===== src/rtl/prog_loader.sv =====
// prog_loader: streams a host program image into CPU memory while holding the
// CPU in reset, then releases the CPU and counts its run cycles until it halts.
//
// Ports
//   clk        in   system clock (shared with the CPU control logic)
//   rst_       in   synchronous active-high reset
//   start      in   begin an image load (honoured in IDLE and DONE only)
//   in_valid   in   host byte valid
//   in_data    in   host program byte
//   in_last    in   final byte of a short image (qualified by in_valid)
//   in_ready   out  loader accepts a byte this cycle
//   mem_addr   out  memory write address
//   mem_data   out  memory write data
//   mem_wr     out  memory write strobe, one cycle per accepted byte
//   cpu_rst_   out  active-low CPU reset
//   halt       in   CPU halt indication
//   busy       out  high in LOAD, FLUSH and RUN
//   run_done   out  high in DONE
//   timeout    out  sticky: run ended by the watchdog
//   cycles     out  CPU run-cycle count (saturating)
//
// Configuration macro: PROG_LOADER_WDOG_EN enables the run-cycle watchdog.
// Without it timeout is held at 0 and RUN only exits on halt.

module prog_loader #(
    parameter int unsigned      DEPTH      = 32,
    parameter int unsigned      CNT_W      = 16,
    parameter logic [CNT_W-1:0] WDOG_LIMIT = 16'd4000
) (
    input  logic                     clk,
    input  logic                     rst_,
    input  logic                     start,
    input  logic                     in_valid,
    input  logic [7:0]               in_data,
    input  logic                     in_last,
    output logic                     in_ready,
    output logic [$clog2(DEPTH)-1:0] mem_addr,
    output logic [7:0]               mem_data,
    output logic                     mem_wr,
    output logic                     cpu_rst_,
    input  logic                     halt,
    output logic                     busy,
    output logic                     run_done,
    output logic                     timeout,
    output logic [CNT_W-1:0]         cycles
);

    localparam int unsigned      AW       = $clog2(DEPTH);
    localparam logic [AW-1:0]    LastAddr = AW'(DEPTH - 1);

`ifdef PROG_LOADER_WDOG_EN
    localparam logic [CNT_W-1:0] WdogLast = WDOG_LIMIT - 1'b1;
`else
    logic unused_wdog_limit;
    assign unused_wdog_limit = ^WDOG_LIMIT;
`endif

    typedef enum logic [2:0] {
        StIdle,
        StLoad,
        StFlush,
        StRun,
        StDone
    } state_e;

    state_e            state_q, state_d;
    logic [AW-1:0]     addr_q, addr_d;
    logic [AW-1:0]     mem_addr_q, mem_addr_d;
    logic [7:0]        mem_data_q, mem_data_d;
    logic              mem_wr_q, mem_wr_d;
    logic [CNT_W-1:0]  cycles_q, cycles_d;
    logic              timeout_q, timeout_d;
    logic              in_ready_q, in_ready_d;
    logic              cpu_rst_n_q, cpu_rst_n_d;
    logic              busy_q, busy_d;
    logic              run_done_q, run_done_d;

    always_comb begin
        state_d    = state_q;
        addr_d     = addr_q;
        mem_addr_d = mem_addr_q;
        mem_data_d = mem_data_q;
        mem_wr_d   = 1'b0;
        cycles_d   = cycles_q;
        timeout_d  = timeout_q;

        case (state_q)
            StIdle, StDone: begin
                if (start) begin
                    state_d   = StLoad;
                    addr_d    = '0;
                    cycles_d  = '0;
                    timeout_d = 1'b0;
                end
            end
            StLoad: begin
                // in_ready is always high in LOAD, so in_valid alone is a transfer
                if (in_valid) begin
                    mem_addr_d = addr_q;
                    mem_data_d = in_data;
                    mem_wr_d   = 1'b1;
                    addr_d     = addr_q + 1'b1;
                    if (addr_q == LastAddr || in_last) begin
                        state_d = StFlush;
                    end
                end
            end
            // One dead cycle lets the final write land while the CPU is still in reset
            StFlush: begin
                state_d = StRun;
            end
            StRun: begin
                if (halt) begin
                    state_d = StDone;
                end else begin
                    if (cycles_q != '1) begin
                        cycles_d = cycles_q + 1'b1;
                    end
`ifdef PROG_LOADER_WDOG_EN
                    if (cycles_q == WdogLast) begin
                        state_d   = StDone;
                        timeout_d = 1'b1;
                    end
`endif
                end
            end
            default: begin
                state_d = StIdle;
            end
        endcase

`ifndef PROG_LOADER_WDOG_EN
        timeout_d = 1'b0;
`endif

        // Outputs are registered from the next state so they align with state_q
        in_ready_d  = (state_d == StLoad);
        busy_d      = (state_d == StLoad) || (state_d == StFlush) || (state_d == StRun);
        run_done_d  = (state_d == StDone);
        cpu_rst_n_d = (state_d == StRun) || (state_d == StDone);
    end

    always_ff @(posedge clk) begin
        if (rst_) begin
            state_q     <= StIdle;
            addr_q      <= '0;
            mem_addr_q  <= '0;
            mem_data_q  <= '0;
            mem_wr_q    <= 1'b0;
            cycles_q    <= '0;
            timeout_q   <= 1'b0;
            in_ready_q  <= 1'b0;
            cpu_rst_n_q <= 1'b0;
            busy_q      <= 1'b0;
            run_done_q  <= 1'b0;
        end else begin
            state_q     <= state_d;
            addr_q      <= addr_d;
            mem_addr_q  <= mem_addr_d;
            mem_data_q  <= mem_data_d;
            mem_wr_q    <= mem_wr_d;
            cycles_q    <= cycles_d;
            timeout_q   <= timeout_d;
            in_ready_q  <= in_ready_d;
            cpu_rst_n_q <= cpu_rst_n_d;
            busy_q      <= busy_d;
            run_done_q  <= run_done_d;
        end
    end

    assign in_ready = in_ready_q;
    assign mem_addr = mem_addr_q;
    assign mem_data = mem_data_q;
    assign mem_wr   = mem_wr_q;
    assign cpu_rst_ = cpu_rst_n_q;
    assign busy     = busy_q;
    assign run_done = run_done_q;
    assign timeout  = timeout_q;
    assign cycles   = cycles_q;

endmodule


===== config.mk =====
export PLATFORM = asap7
export DESIGN_NAME = prog_loader
export DESIGN_NICKNAME = d
export VERILOG_FILES = /design/src/rtl/prog_loader.sv
export SDC_FILE = /design/constraint.sdc
export NUM_CORES = 1
export LEC_CHECK = 0
export BUFFER_PORTS_ARGS = -buffer_cell BUFx2_ASAP7_75t_R
export CAP_MARGIN = 20
export CORE_MARGIN = 3
export CORE_UTILIZATION = 35
export CORNER = TC
export CTS_CLUSTER_DIAMETER = 25
export DETAILED_ROUTE_END_ITERATION = 7
export GPL_TIMING_DRIVEN = 0
export HOLD_SLACK_MARGIN = 15.0
export PLACE_DENSITY = 0.6
export SYNTH_ARGS = -nofsm -noshare
export SYNTH_HDL_FRONTEND = slang
export SYNTH_SLANG_ARGS = --single-unit

===== constraint.sdc =====
# times in ps, capacitances in fF
create_clock -name clk -period 550 [get_ports clk]
set_clock_uncertainty 15 [all_clocks]
set_input_delay 55 -clock clk [delete_from_list [all_inputs] [get_ports clk]]
set_output_delay 55 -clock clk [all_outputs]
set_load 1 [all_outputs]

[After elaboration in Yosys (flattened, before gate mapping)]
Index checks and enable logic that the tools add are counted.
Storage, ports and cells
  bits in registers: 42
  bits of input ports: 14
  logic and storage cells: 52
Cells by class
  $add $sub $neg: 2
  eq/ne operators: 14
  muxes and demuxes: 13
  bitwise operators: 1
  reductions and logical operators: 12
Operator list (count)
  $mux 16: 3
  $pmux 16 s2: 1
  $add 16x1->16 const B: 1
  $ne 16x16->1 const B: 1
  $eq 3x2->1 const B: 4
  $mux 3: 4
  $pmux 3 s4: 1
  $mux 5: 2
  $pmux 5 s2: 1
  $ne 2x2->1 const B: 4
  $eq 3x1->1 const B: 2
  $eq 3x3->1 const B: 2
  $add 5x1->5 const B: 1
  $eq 5x5->1 const B: 1
  $logic_or 1x1->1: 4
  $reduce_and 4->1: 1
  $reduce_bool 2->1: 2
  $reduce_or 2->1: 2
  $logic_not 3->1: 1
  $reduce_and 3->1: 1
  $reduce_and 2->1: 1
  $mux 1: 1
  $not 1->1: 1

[Longest topological paths before layout]
Gate-level depths: netlist of run 1.
  depth after elaboration: 8
  depth in mapped cells: 7
  mapped depth without buffers: 5

[Worst setup path after synthesis of run 1]
OpenSTA, ideal clock, no wires.
  path kind: register to register
  start point: reg cycles_q[0] (netlist: cycles[0])
  end point: reg cycles_q[15] (netlist: cycles[15])
  library setup time: 20.5 ps
  arrival time: 251.0 ps
  path slack: 263.5 ps
  cell stages (with the launch flop): 6
  path buffers: 0
  path through: DFFHQNx1 OR4x2 OR3x2 OR4x1 XNOR2x1 AO32x1
On the way
  longest elaborated chain between the ends: 4
RTL lines
  from (decl): RTL line 71  | logic [CNT_W-1:0] cycles_q, cycles_d;
  from (signal assigned): RTL line 162  | cycles_q <= cycles_d;
  $add 16x1->16: RTL line 117  | cycles_d = cycles_q + 1'b1;
  $mux 16: RTL line 116  | if (cycles_q != '1) begin
  $mux 16: RTL line 113  | if (halt) begin
  $pmux 16 s2: RTL line 87  | case (state_q)
Several ways; a longest one is shown, not always the timed one. The select of a mux whose other input is x is not followed.
A chain may end at the register's enable or synchronous reset.

[Worst setup path after layout of run 1]
  start point: reg cycles_q[0] (netlist: cycles[0])
  end point: reg cycles_q[3] (netlist: cycles[3])
Same word-level chain as after synthesis.

==> results of run 1 <==
## cell usage in the layout, fill, tap and decap left out
master	n
INVx1	51
TIELOx1	1
BUFx24	1
OR5x1	3
CKINVDCx5p33	1
AOI21x1	7
OR3x2	1
BUFx6f	1
AND4x1	1
NOR3x1	1
INVx5	1
OR4x1	6
DFFHQNx1	41
OAI21x1	3
OA211x2	13
BUFx2	68
NOR2x1	11
OR4x2	2
BUFx3	1
AND2x2	4
NAND2x1	14
OR3x1	20
AND5x1	3
XNOR2x1	1
OR2x2	10
AO32x1	12
AND3x1	9
AOI211x1	1
AO22x2	1
INVx2	1
AO21x1	17
OR2x4	1
OA21x2	2
## cells by family after synthesis
family / synth area share
XOR/XNOR: 0.00590
flip-flops: 0.403
AND/OR/NAND/NOR: 0.269
other: 0.00148
buffers and inverters: 0.115
AO/OA/AOI/OAI: 0.206
## flip-flops by register name, summed over array words and instances, names as in the netlist
signal and flops:
cycles 16, mem_addr 5, cpu_rst_ 1, mem_wr 1, state_q 3, mem_data 8
in_ready 1, busy 1, addr_q 5
## final cells by class
class | instances | area share
Sequential cell | 41 | 0.327
Timing Repair Buffer | 51 | 0.102
Multi-Input combinational cell | 143 | 0.390
Clock buffer | 6 | 0.0220
Inverter | 52 | 0.0627
Tie cell | 1 | 0.00120
Tap cell | 66 | 0.0527
Buffer | 14 | 0.0304
Clock inverter | 2 | 0.0116
## through the flow
step                      utilization  instances
final                           0.449        376
after global placement          0.430        364
after detailed placement        0.430        364
after floorplan                     -        251
after global routing            0.449        376
after CTS                       0.449        376
## worst min-delay path, stage by stage
cell and delay (ps):
BUFx2 15, OR5x1 20, INVx1 6, AO32x1 18
## routing by layer
layer | wire (µm) | vias up
M1 | - | 960
M2 | 293 | 1208
M3 | 284 | 115
M4 | 83 | 27
M5 | 38 | 0
M6 | 0 | 0
M7 | 0 | -
## worst paths after layout
| check | to | from | slack [ps] |
|---|---|---|---|
| setup / recovery | cycles[3] | cycles[0] | 239 |
| hold / removal | cycles[14] | rst_ | 20 |
| setup reg to reg | cycles[3] | cycles[0] | 239 |
| hold reg to reg | cycles[11] | cycles[11] | 46 |
## power by group
part	internal, mW	switching (mW)
logic	0.0150	0.0158
registers	0.0930	0.00196
clock network	0.0299	0.0347
total	0.138	0.0524
==> summary.txt, run 1 <==
Placement
  • Worst Setup Slack post-DPL: 245 ps
  • Placed Area: 35.0 µm²
  • DP HPWL: 542 µm
  • Routability Congestion: between 0.5 and 0.6
  • IO buf count: 47

Setup path
  • Crit Path Class: flop to flop
  • Crit path buffers/inverters: 2
  • Critical Path Stages: 7
  • CP top delay family: simple AND/OR/NAND/NOR gates
  • Kind of end point of the critical path: flop
  • Crit-path cells: OR4x2, NOR3x1, AO22x2, BUFx6f, NOR2x1, BUFx3, AO32x1
  • Crit path required time: 593 ps
  • R2R depth: 7
  • CP max FO: 10
  • Crit path max-delay cell type: DFFHQNx1
  • Worst path max stage delay: approximately 80 ps
  • CP startpoint kind: flop
  • Worst Path Arrival: between 300 and 400 ps

Floorplan
  • Placeable core area: around 81 µm²
  • Starting Density: 0.365
  • Top-Level Pins: between 40 and 50
  • Core Rows: 33
  • Chip Width: around 15 µm
  • Die area: 231 µm²
  • Die height: around 15 µm

Clock tree
  • Post-CTS setup buffers: 0
  • CTS tree: built
  • Resize count post-CTS: 0
  • CTS H-tree lvls: 2
  • Worst-path clk slew: between 40 and 50 ps
  • CTS buffer count: 5
  • Worst-skew pair later-pin latency: 59 ps
  • Hold_buf cts: 4
  • Root Driver: BUFx2
  • Max clock buf depth: 2
  • Clock Sink Count: 41

Logic synthesis
  • Sequential-to-total area share from yosys stat: 0.403
  • Post-synthesis register bit count: 41
  • Synth warn: 1
  • Avg Cell Area, Syn: 0.118 µm²
  • Cells after Synth: ~250
  • Synth Net Count: 265
  • Synth async-reset ratio: 0
  • Yosys top cell by area: DFFHQNx1
  • Post-synthesis cell area: slightly below 30 µm²
  • Post-synth top cells: 51 x INVx1, 41 x DFFHQNx1, 20 x OR3x1, 17 x AO21x1, 14 x NAND2x1
  • Top FF cell, synth: DFFHQNx1
  • Top-area cell type share of the netlist area: 0.403
  • Library cells used by synthesis: 30
  • Top cells by area, synth: DFFHQNx1 40%, INVx1 7.5%, OR3x1 5.9%
  • Most frequent cell after synthesis: INVx1

Drt
  • DR WL/cell: 1.86 µm
  • Routed WL: 700 µm
  • Via/cell ratio: just over 6
  • Final ANT Viol Nets: 0
  • DRC viols: 0
  • DRT iter0 DRCs: 58
  • DRT Pass-1 Iters: 4
  • Via count: roughly 2300

STA
  • Maximum clock rate: around 3200 MHz
  • RSZ-0062 raised after global routing: false
  • Fin crit share: 0.565
  • Count of final setup violators: 0
  • Final Hold Fails: 0
  • Worst slew pin tran: 62.3 ps
  • Max_slew headroom: 0.805
  • Post-route setup slack: ~240 ps
  • WHS: 20.2 ps
  • Setup tns final: 0 ps
  • Min Tclk post-route: about 310 ps
  • Final Max Tran Viols: 0

Worst hold path
  • Hold Path Depth: 4
  • Hold Path Class: input pin to flop

Global route
  • First-pass GRT wire length: 1080 µm
  • Vias in the first global route: between 2000 and 2500
  • GRT Residual Overflow: 0
  • GRT busiest layer: M2
  • GR Layer Usage M2: 0.0795
  • M4 usage: 0.0245
  • Largest net degree at the start of global routing: 16
  • Aggregate global-route resource usage: 0.0362
  • GR Util M3: 0.0604

Final layout
  • Layout cell share with drive strength beyond 1: 0.348
  • Cell area after layout: ~37 µm²
  • Layout Nets: between 300 and 400
  • Area of the multi-input gates: 14.2 µm²
  • Diodes inserted: 0
  • Seq. cell area: roughly 12 µm²
  • # fillers: 444
  • Syn-to-layout area delta: 23.2%

Power and ir drop
  • Final Power: about 0.19 mW
  • Worst vdd ir: roughly 0.0014 V
  • Pwr dens: between 5000 and 6000 mW/mm²
  • Leak: about 33 nW

Run
  • Max-Cap Viols: 0

Outcome
  • Status: complete, no violations
No activity file was read; power rests on OpenSTA's default activity.
==> run 2: changes to the inputs <==
PLACE_DENSITY = 0.62   (was 0.6)
clock period = 280 ps   (was 550 ps; I/O delays follow)
==> summary.txt, run 2 (synthesis gave the netlist of run 1 again) <==
Placement
  • Worst Setup Slack post-DPL: -24.0 ps (-269 ps)
  • DP HPWL: 554 µm (+2.3%)
  • Post-Place Cells: 364 (unchanged)
  • Placed Area: 35.0 µm² (unchanged)
  • IO buf count: 47 (unchanged)
  • Routability Congestion: 0.503 (-2.2%)

Global route
  • Aggregate global-route resource usage: 0.0395 (+0.00325)
  • First-pass GRT wire length: 1190 µm (+9.7%)
  • Largest net degree at the start of global routing: 14 (-2)
  • Vias in the first global route: 2386 (+12%)
  • GRT Residual Overflow: 0 (unchanged)

Setup path
  • Crit path required time: 308 ps (-286 ps)
  • CP max FO: 5 (-5)
  • Crit Path Class: flop to flop
  • Kind of end point of the critical path: flop
  • R2R depth: 7 (unchanged)
  • Worst Path Arrival: 310 ps (-44 ps)
  • CP startpoint kind: flop

Final layout
  • Layout Nets: 359 (+11%)
  • Cell area after layout: 39.8 µm² (+9.0%)
  • Diodes inserted: 0 (unchanged)
  • Commonest cells after routing, fill and taps aside: 84 x BUFx2, 51 x INVx1, 39 x DFFHQNx1, 20 x OR3x1, 18 x BUFx3
  • Seq. cell area: 12.0 µm² (+0.24%)
  • Most common cell after layout, fill and taps aside: BUFx2
  • Area of the multi-input gates: 14.4 µm² (+1.2%)
  • Final core occ: 0.489 (+0.0403)
  • # fillers: 439 (-1.1%)
  • Number of flip-flops in the largest register: 16 (unchanged)
  • Finished Layout Cells: 412 (+9.6%)
  • Layout cell share with drive strength beyond 1: 0.428 (+0.0794)
  • Syn-to-layout area delta: 34.2%

Drt
  • WL M2: 300 µm (+2.4%)
  • Routed WL: 757 µm (+8.1%)
  • Via count: 2521 (+9.1%)
  • M3 wire len: 331 µm (+17%)
  • DR WL/cell: 1.84 µm (-1.3%)
  • DRC viols: 0 (unchanged)
  • DRT Pass-1 Iters: 4 (unchanged)
  • M4 wire len: 96 µm (+16%)
  • DRT iter0 DRCs: 38 (-34%)
  • Final ANT Viol Nets: 0 (unchanged)
  • Via/cell ratio: 6.12 (-0.40%)

Clock tree
  • CTS buffer count: 5 (unchanged)
  • Worst-skew pair later-pin latency: 56 ps (-3 ps)
  • Clock Sink Count: 41 (unchanged)
  • CTS tree: built
  • Root Driver: BUFx2
  • CTS H-tree lvls: 2 (unchanged)
  • Worst-path clk slew: 40 ps (-6 ps)
  • Max clock buf depth: 2 (unchanged)

Power and ir drop
  • Flop pwr share: 0.465 (-0.034)
  • Clock Power Share: 0.359 (+0.020)
  • Sw frac: 0.246 (-0.0296)
  • Leak: 38.9 nW (+19%)
  • Gate power share: 0.176 (+0.014)
  • P_sw: 0.0986 mW (+88%)
  • Pwr dens: 10100 mW/mm² (+94%)
  • Worst vdd ir: 0.00242 V (+74%)
  • Int Pwr: 0.303 mW (+120%)

STA
  • Setup tns final: -5.18 ps (-5.18 ps)
  • Count of final setup violators: 6 (+6)
  • Maximum clock rate: 3550 MHz (+10%)
  • Max_slew headroom: 0.799 (-0.00619)
  • Final Max Tran Viols: 0 (unchanged)
  • Min Tclk post-route: 282 ps (-28.7 ps)
  • Worst slew pin tran: 64.2 ps (+1.98 ps)
  • RSZ-0062 raised after global routing: true
  • Final Hold Fails: 0 (unchanged)
  • Post-route setup slack: -2.04 ps (-241 ps)
  • Fin crit share: 1.01 (+0.442)

Outcome
  • Status: finished with violations
  • Failing checks: negative setup slack

Worst hold path
  • Hold Path Depth: 4 (unchanged)
  • Hold Path Class: input pin to flop

Floorplan
  • Chip Width: 15.2 µm (unchanged)
  • Top-Level Pins: 49 (unchanged)
  • Die height: 15.2 µm (unchanged)
  • Core Rows: 33 (unchanged)
  • Die area: 231 µm² (unchanged)
  • Placeable core area: 81.3 µm² (unchanged)
  • Starting Density: 0.365 (unchanged)

Run
  • Max-Cap Viols: 0 (unchanged)
## run 2: path summary, 6_finish.rpt
check / from / to / slack [ps]
max reg2reg: state_q[0] / cycles[3] / -2
max: state_q[0] / cycles[3] / -2
min reg2reg: addr_q[2] / addr_q[2] / 55
min: in_valid / mem_wr / 16
## run 2: area by class of cell
type                       count  area share
inverter                      52      0.0575
tie                            1     0.00110
timing repair buffer          87       0.169
tap                           66      0.0484
clock buffer                   8      0.0304
multi-input combinational    143       0.362
buffer                        14      0.0297
sequential                    41       0.301
## run 2: power by group through the flow
stage	combinational (mW)	clock, mW	sequential, mW
finish	0.0705	0.144	0.187
global route	0.0750	0.152	0.187
CTS	0.0710	0.147	0.187
detailed placement	0.0608	0	0.195
global placement	0.0606	0	0.195
floorplan	0.0448	0	0.194
## run 2: worst max-delay path, stage by stage (launching register included)
cell      delay [ps]
DFFHQNx2          80
BUFx3             28
OR4x1             32
AO22x2            29
BUFx6f            21
NOR2x2            16
BUFx6f            22
AO32x1            24
## run 2: metrics by stage
| step | total power [mW] | hold WS (ps) |
|---|---|---|
| final | 0.401 | 16.3 |
| after CTS | 0.405 | 16.5 |
| after detailed placement | 0.256 | 48.5 |
| after global routing | 0.414 | 15.7 |
| after global placement | 0.256 | 48.8 |
| after floorplan | 0.239 | 30.3 |
## run 2: timing repair
action / CTS / global route
gates cloned: 1 / 0
resized for setup: 7 / 2
hold buffers: 21 / 0
setup buffers: 15 / 3
setup endpoints to repair: 16 / 19
hold endpoints to repair: 18 / 0
pin swaps: 3 / 6
## run 2: layer usage
metal	vias up	track usage	share of wire
M3	140	0.0734	0.44
M2	1319	0.0854	0.40
M1	1032	-	-
M6	0	0	0
M7	-	0	0
M5	0	0.0107	0.037
M4	30	0.0233	0.13
==> run 3: changes to the inputs <==
ABC_AREA = 1   (was not set)
PLACE_DENSITY = 0.61   (was 0.62)
==> summary.txt, run 3 <==
Placement
  • Post-Place Cells: 398 (+9.3%)
  • Routability Congestion: 0.544 (+8.1%)
  • DP HPWL: 597 µm (+7.8%)
  • Worst Setup Slack post-DPL: -53.0 ps (-29.0 ps)
  • IO buf count: 46 (-2.1%)
  • Placed Area: 39.5 µm² (+13%)

Final layout
  • Area of the multi-input gates: 18.9 µm² (+31%)
  • Most common cell after layout, fill and taps aside: BUFx2
  • Cell area after layout: 43.9 µm² (+10%)
  • Finished Layout Cells: 452 (+9.7%)
  • Diodes inserted: 0 (unchanged)
  • # fillers: 503 (+15%)
  • Number of flip-flops in the largest register: 16 (unchanged)
  • Layout Nets: 395 (+10%)
  • Seq. cell area: 12.0 µm² (-0.24%)
  • Layout cell share with drive strength beyond 1: 0.445 (+0.0173)
  • Commonest cells after routing, fill and taps aside: 88 x BUFx2, 43 x INVx1, 41 x DFFHQNx1, 32 x NOR2x1, 28 x AOI21x1
  • Syn-to-layout area delta: 29.0%

Logic synthesis
  • Synth async-reset ratio: 0 (unchanged)
  • Synth warn: 1 (unchanged)
  • Most frequent cell after synthesis: INVx1
  • Yosys top cell by area: DFFHQNx1
  • Sequential-to-total area share from yosys stat: 0.351 (-0.0523)
  • Top FF cell, synth: DFFHQNx1
  • Post-synthesis register bit count: 41 (unchanged)
  • Post-synth top cells: 44 x INVx1, 41 x DFFHQNx1, 32 x NOR2x1, 28 x AOI21x1, 27 x NAND2x1
  • Avg Cell Area, Syn: 0.121 µm² (+2.3%)
  • Synth Net Count: 296 (+12%)
  • Top-area cell type share of the netlist area: 0.351 (-0.0523)
  • Top cells by area, synth: DFFHQNx1 35%, AOI21x1 9.6%, NOR2x1 8.2%
  • Post-synthesis cell area: 34.1 µm² (+15%)
  • Cells after Synth: 282 (+12%)
  • Library cells used by synthesis: 26 (-13%)

Global route
  • Vias in the first global route: 2510 (+5.2%)
  • GRT Residual Overflow: 0 (unchanged)
  • Largest net degree at the start of global routing: 14 (unchanged)
  • GR Layer Usage M2: 0.0746 (-0.0108)
  • M4 usage: 0.0137 (-0.00966)
  • First-pass GRT wire length: 1210 µm (+2.4%)
  • GRT busiest layer: M3
  • Aggregate global-route resource usage: 0.0378 (-0.00162)
  • GR Util M3: 0.0779 (+0.00452)

Clock tree
  • Worst-path clk slew: 41 ps (about the same)
  • CTS H-tree lvls: 2 (unchanged)
  • CTS tree: built
  • CTS buffer count: 5 (unchanged)
  • Clock Sink Count: 41 (unchanged)
  • Max clock buf depth: 2 (unchanged)
  • Worst-skew pair later-pin latency: 56 ps (about the same)
  • Root Driver: BUFx2

Setup path
  • Worst path max stage delay: 74 ps (-6 ps)
  • CP max FO: 6 (+1)
  • Crit path required time: 309 ps (+2 ps)
  • Crit-path cells: INVx3, NAND2x2, NOR2x2, BUFx6f, NAND2x2, NAND2x2, AOI21x1, BUFx3, AOI21x1, NOR2x2
  • Kind of end point of the critical path: flop
  • Worst Path Arrival: 311 ps (+2 ps)
  • Crit path max-delay cell type: DFFHQNx1
  • Worst Setup SP: state_q[1]
  • CP dominant cell by count: NAND2x2
  • Critical R2R Launch: state_q[1]
  • CP top delay family: flip-flops
  • Crit Path Class: flop to flop
  • CP startpoint kind: flop
  • Crit path buffers/inverters: 3 (unchanged)

Drt
  • DRC viols: 0 (unchanged)
  • Via count: 2540 (+0.75%)
  • DR WL/cell: 1.69 µm (-8.2%)
  • DRT iter0 DRCs: 17 (-55%)
  • Via/cell ratio: 5.62 (-8.2%)
  • DRT Pass-1 Iters: 4 (unchanged)
  • Final ANT Viol Nets: 0 (unchanged)
  • Routed WL: 762 µm (+0.66%)

Power and ir drop
  • Leak: 39.7 nW (+2.1%)
  • Pwr dens: 8690 mW/mm² (-14%)
  • Worst vdd ir: 0.00271 V (+12%)

Floorplan
  • Core Rows: 35 (+6.1%)
  • Die height: 15.9 µm (+4.4%)
  • Starting Density: 0.367 (+0.00219)
  • Top-Level Pins: 49 (unchanged)
  • Chip Width: 15.9 µm (+4.4%)
  • Die area: 252 µm² (+8.9%)
  • Placeable core area: 92.9 µm² (+14%)

STA
  • WHS: 18.7 ps (+2.39 ps)
  • Max_slew headroom: 0.757 (-0.0423)
  • Post-route setup slack: -2.05 ps (-0.0128 ps)
  • Setup tns final: -4.58 ps (+0.596 ps)
  • Final Max Tran Viols: 0 (unchanged)
  • Count of final setup violators: 5 (-1)
  • Final Hold Fails: 0 (unchanged)
  • Worst slew pin tran: 77.8 ps (+13.5 ps)
  • Min Tclk post-route: 282 ps (+0.0128 ps)
  • Maximum clock rate: 3550 MHz (about the same)
  • RSZ-0062 raised after global routing: true
  • Fin crit share: 1.01 (about the same)

Worst hold path
  • Hold Path Class: input pin to flop
  • Hold path start: in_valid

Outcome
  • Status: finished with violations
  • Failing checks: negative setup slack

Run
  • Max-Cap Viols: 0 (unchanged)
[run 3: cell types whose count changed in the layout (fill, tap and decap cells not counted), sizes merged, moves of 12 or more]
| cell | change |
|---|---|
| OAI21 | +12 |
| NOR2 | +28 |
| AO32 | -12 |
| OR3 | -19 |
| OA211 | -12 |
| AOI21 | +21 |
| OA21 | +24 |
| NAND2 | +16 |
[run 3: final cells by class]
type                            count  share of cell area
Multi-Input combinational cell    179               0.430
Sequential cell                    41               0.272
Timing Repair Buffer               92               0.161
Inverter                           51              0.0541
Tap cell                           70              0.0465
Buffer                             10              0.0219
Clock buffer                        6             0.00996
Clock inverter                      2             0.00398
Tie cell                            1            0.000996
[run 3: repair_timing]
item                                   in CTS  in global routing
resized for setup                           2                  4
cloned                                      1                  0
pin swaps                                   2                  2
setup buffers                              13                  2
setup endpoints to repair                  27                 27
endpoints found under the hold margin      23                  1
hold buffers                               29                  1
[run 3: metal layers]
metal / wire (µm) / share of wire
M2: 290 / 0.38
M3: 372 / 0.49
M4: 49 / 0.064
M5: 50 / 0.066
M6: 0 / 0
M7: 0 / 0
[run 3: metrics by stage]
step / power (mW) / utilization
6_report: 0.382 / 0.473
5_1_grt: 0.396 / 0.473
4_1_cts: 0.383 / 0.469
3_5_place_dp: 0.288 / 0.425
3_3_place_gp: 0.287 / 0.425
2_1_floorplan: 0.267 / -
[run 3: worst reg2reg max path: cells and delay by family, from the launching register on]
kind | cells | stage delay (ps)
buffers and inverters | 3 | 70
AND/OR/NAND/NOR | 5 | 73
AO/OA/AOI/OAI | 2 | 39
flip-flops | 1 | 74
[run 3: final timing paths]
check | to | slack (ps) | cells after the start
setup / recovery | cycles[11] | -2 | 10
hold / removal | in_ready | 19 | 5
setup reg to reg | cycles[11] | -2 | 10
hold reg to reg | addr_q[4] | 43 | 1
[run 3: logic make-up (layout without fill, tap and decap cells)]
group | after synthesis | count (layout) | synth area share
AOI/OAI and AO/OA | 82 | 82 | 0.267
xor gates and xnor gates | 3 | 3 | 0.0141
buffers and inverters | 61 | 161 | 0.0967
DFF | 41 | 41 | 0.351
other | 1 | 1 | 0.00128
and+or+nand+nor | 94 | 94 | 0.270
[run 3: report_power, final]
part           switching, mW  total (mW)  internal (mW)
combinational         0.0556       0.103         0.0471
sequential           0.00542       0.191          0.186
clock                 0.0621      0.0877         0.0256
total                  0.123       0.382          0.259
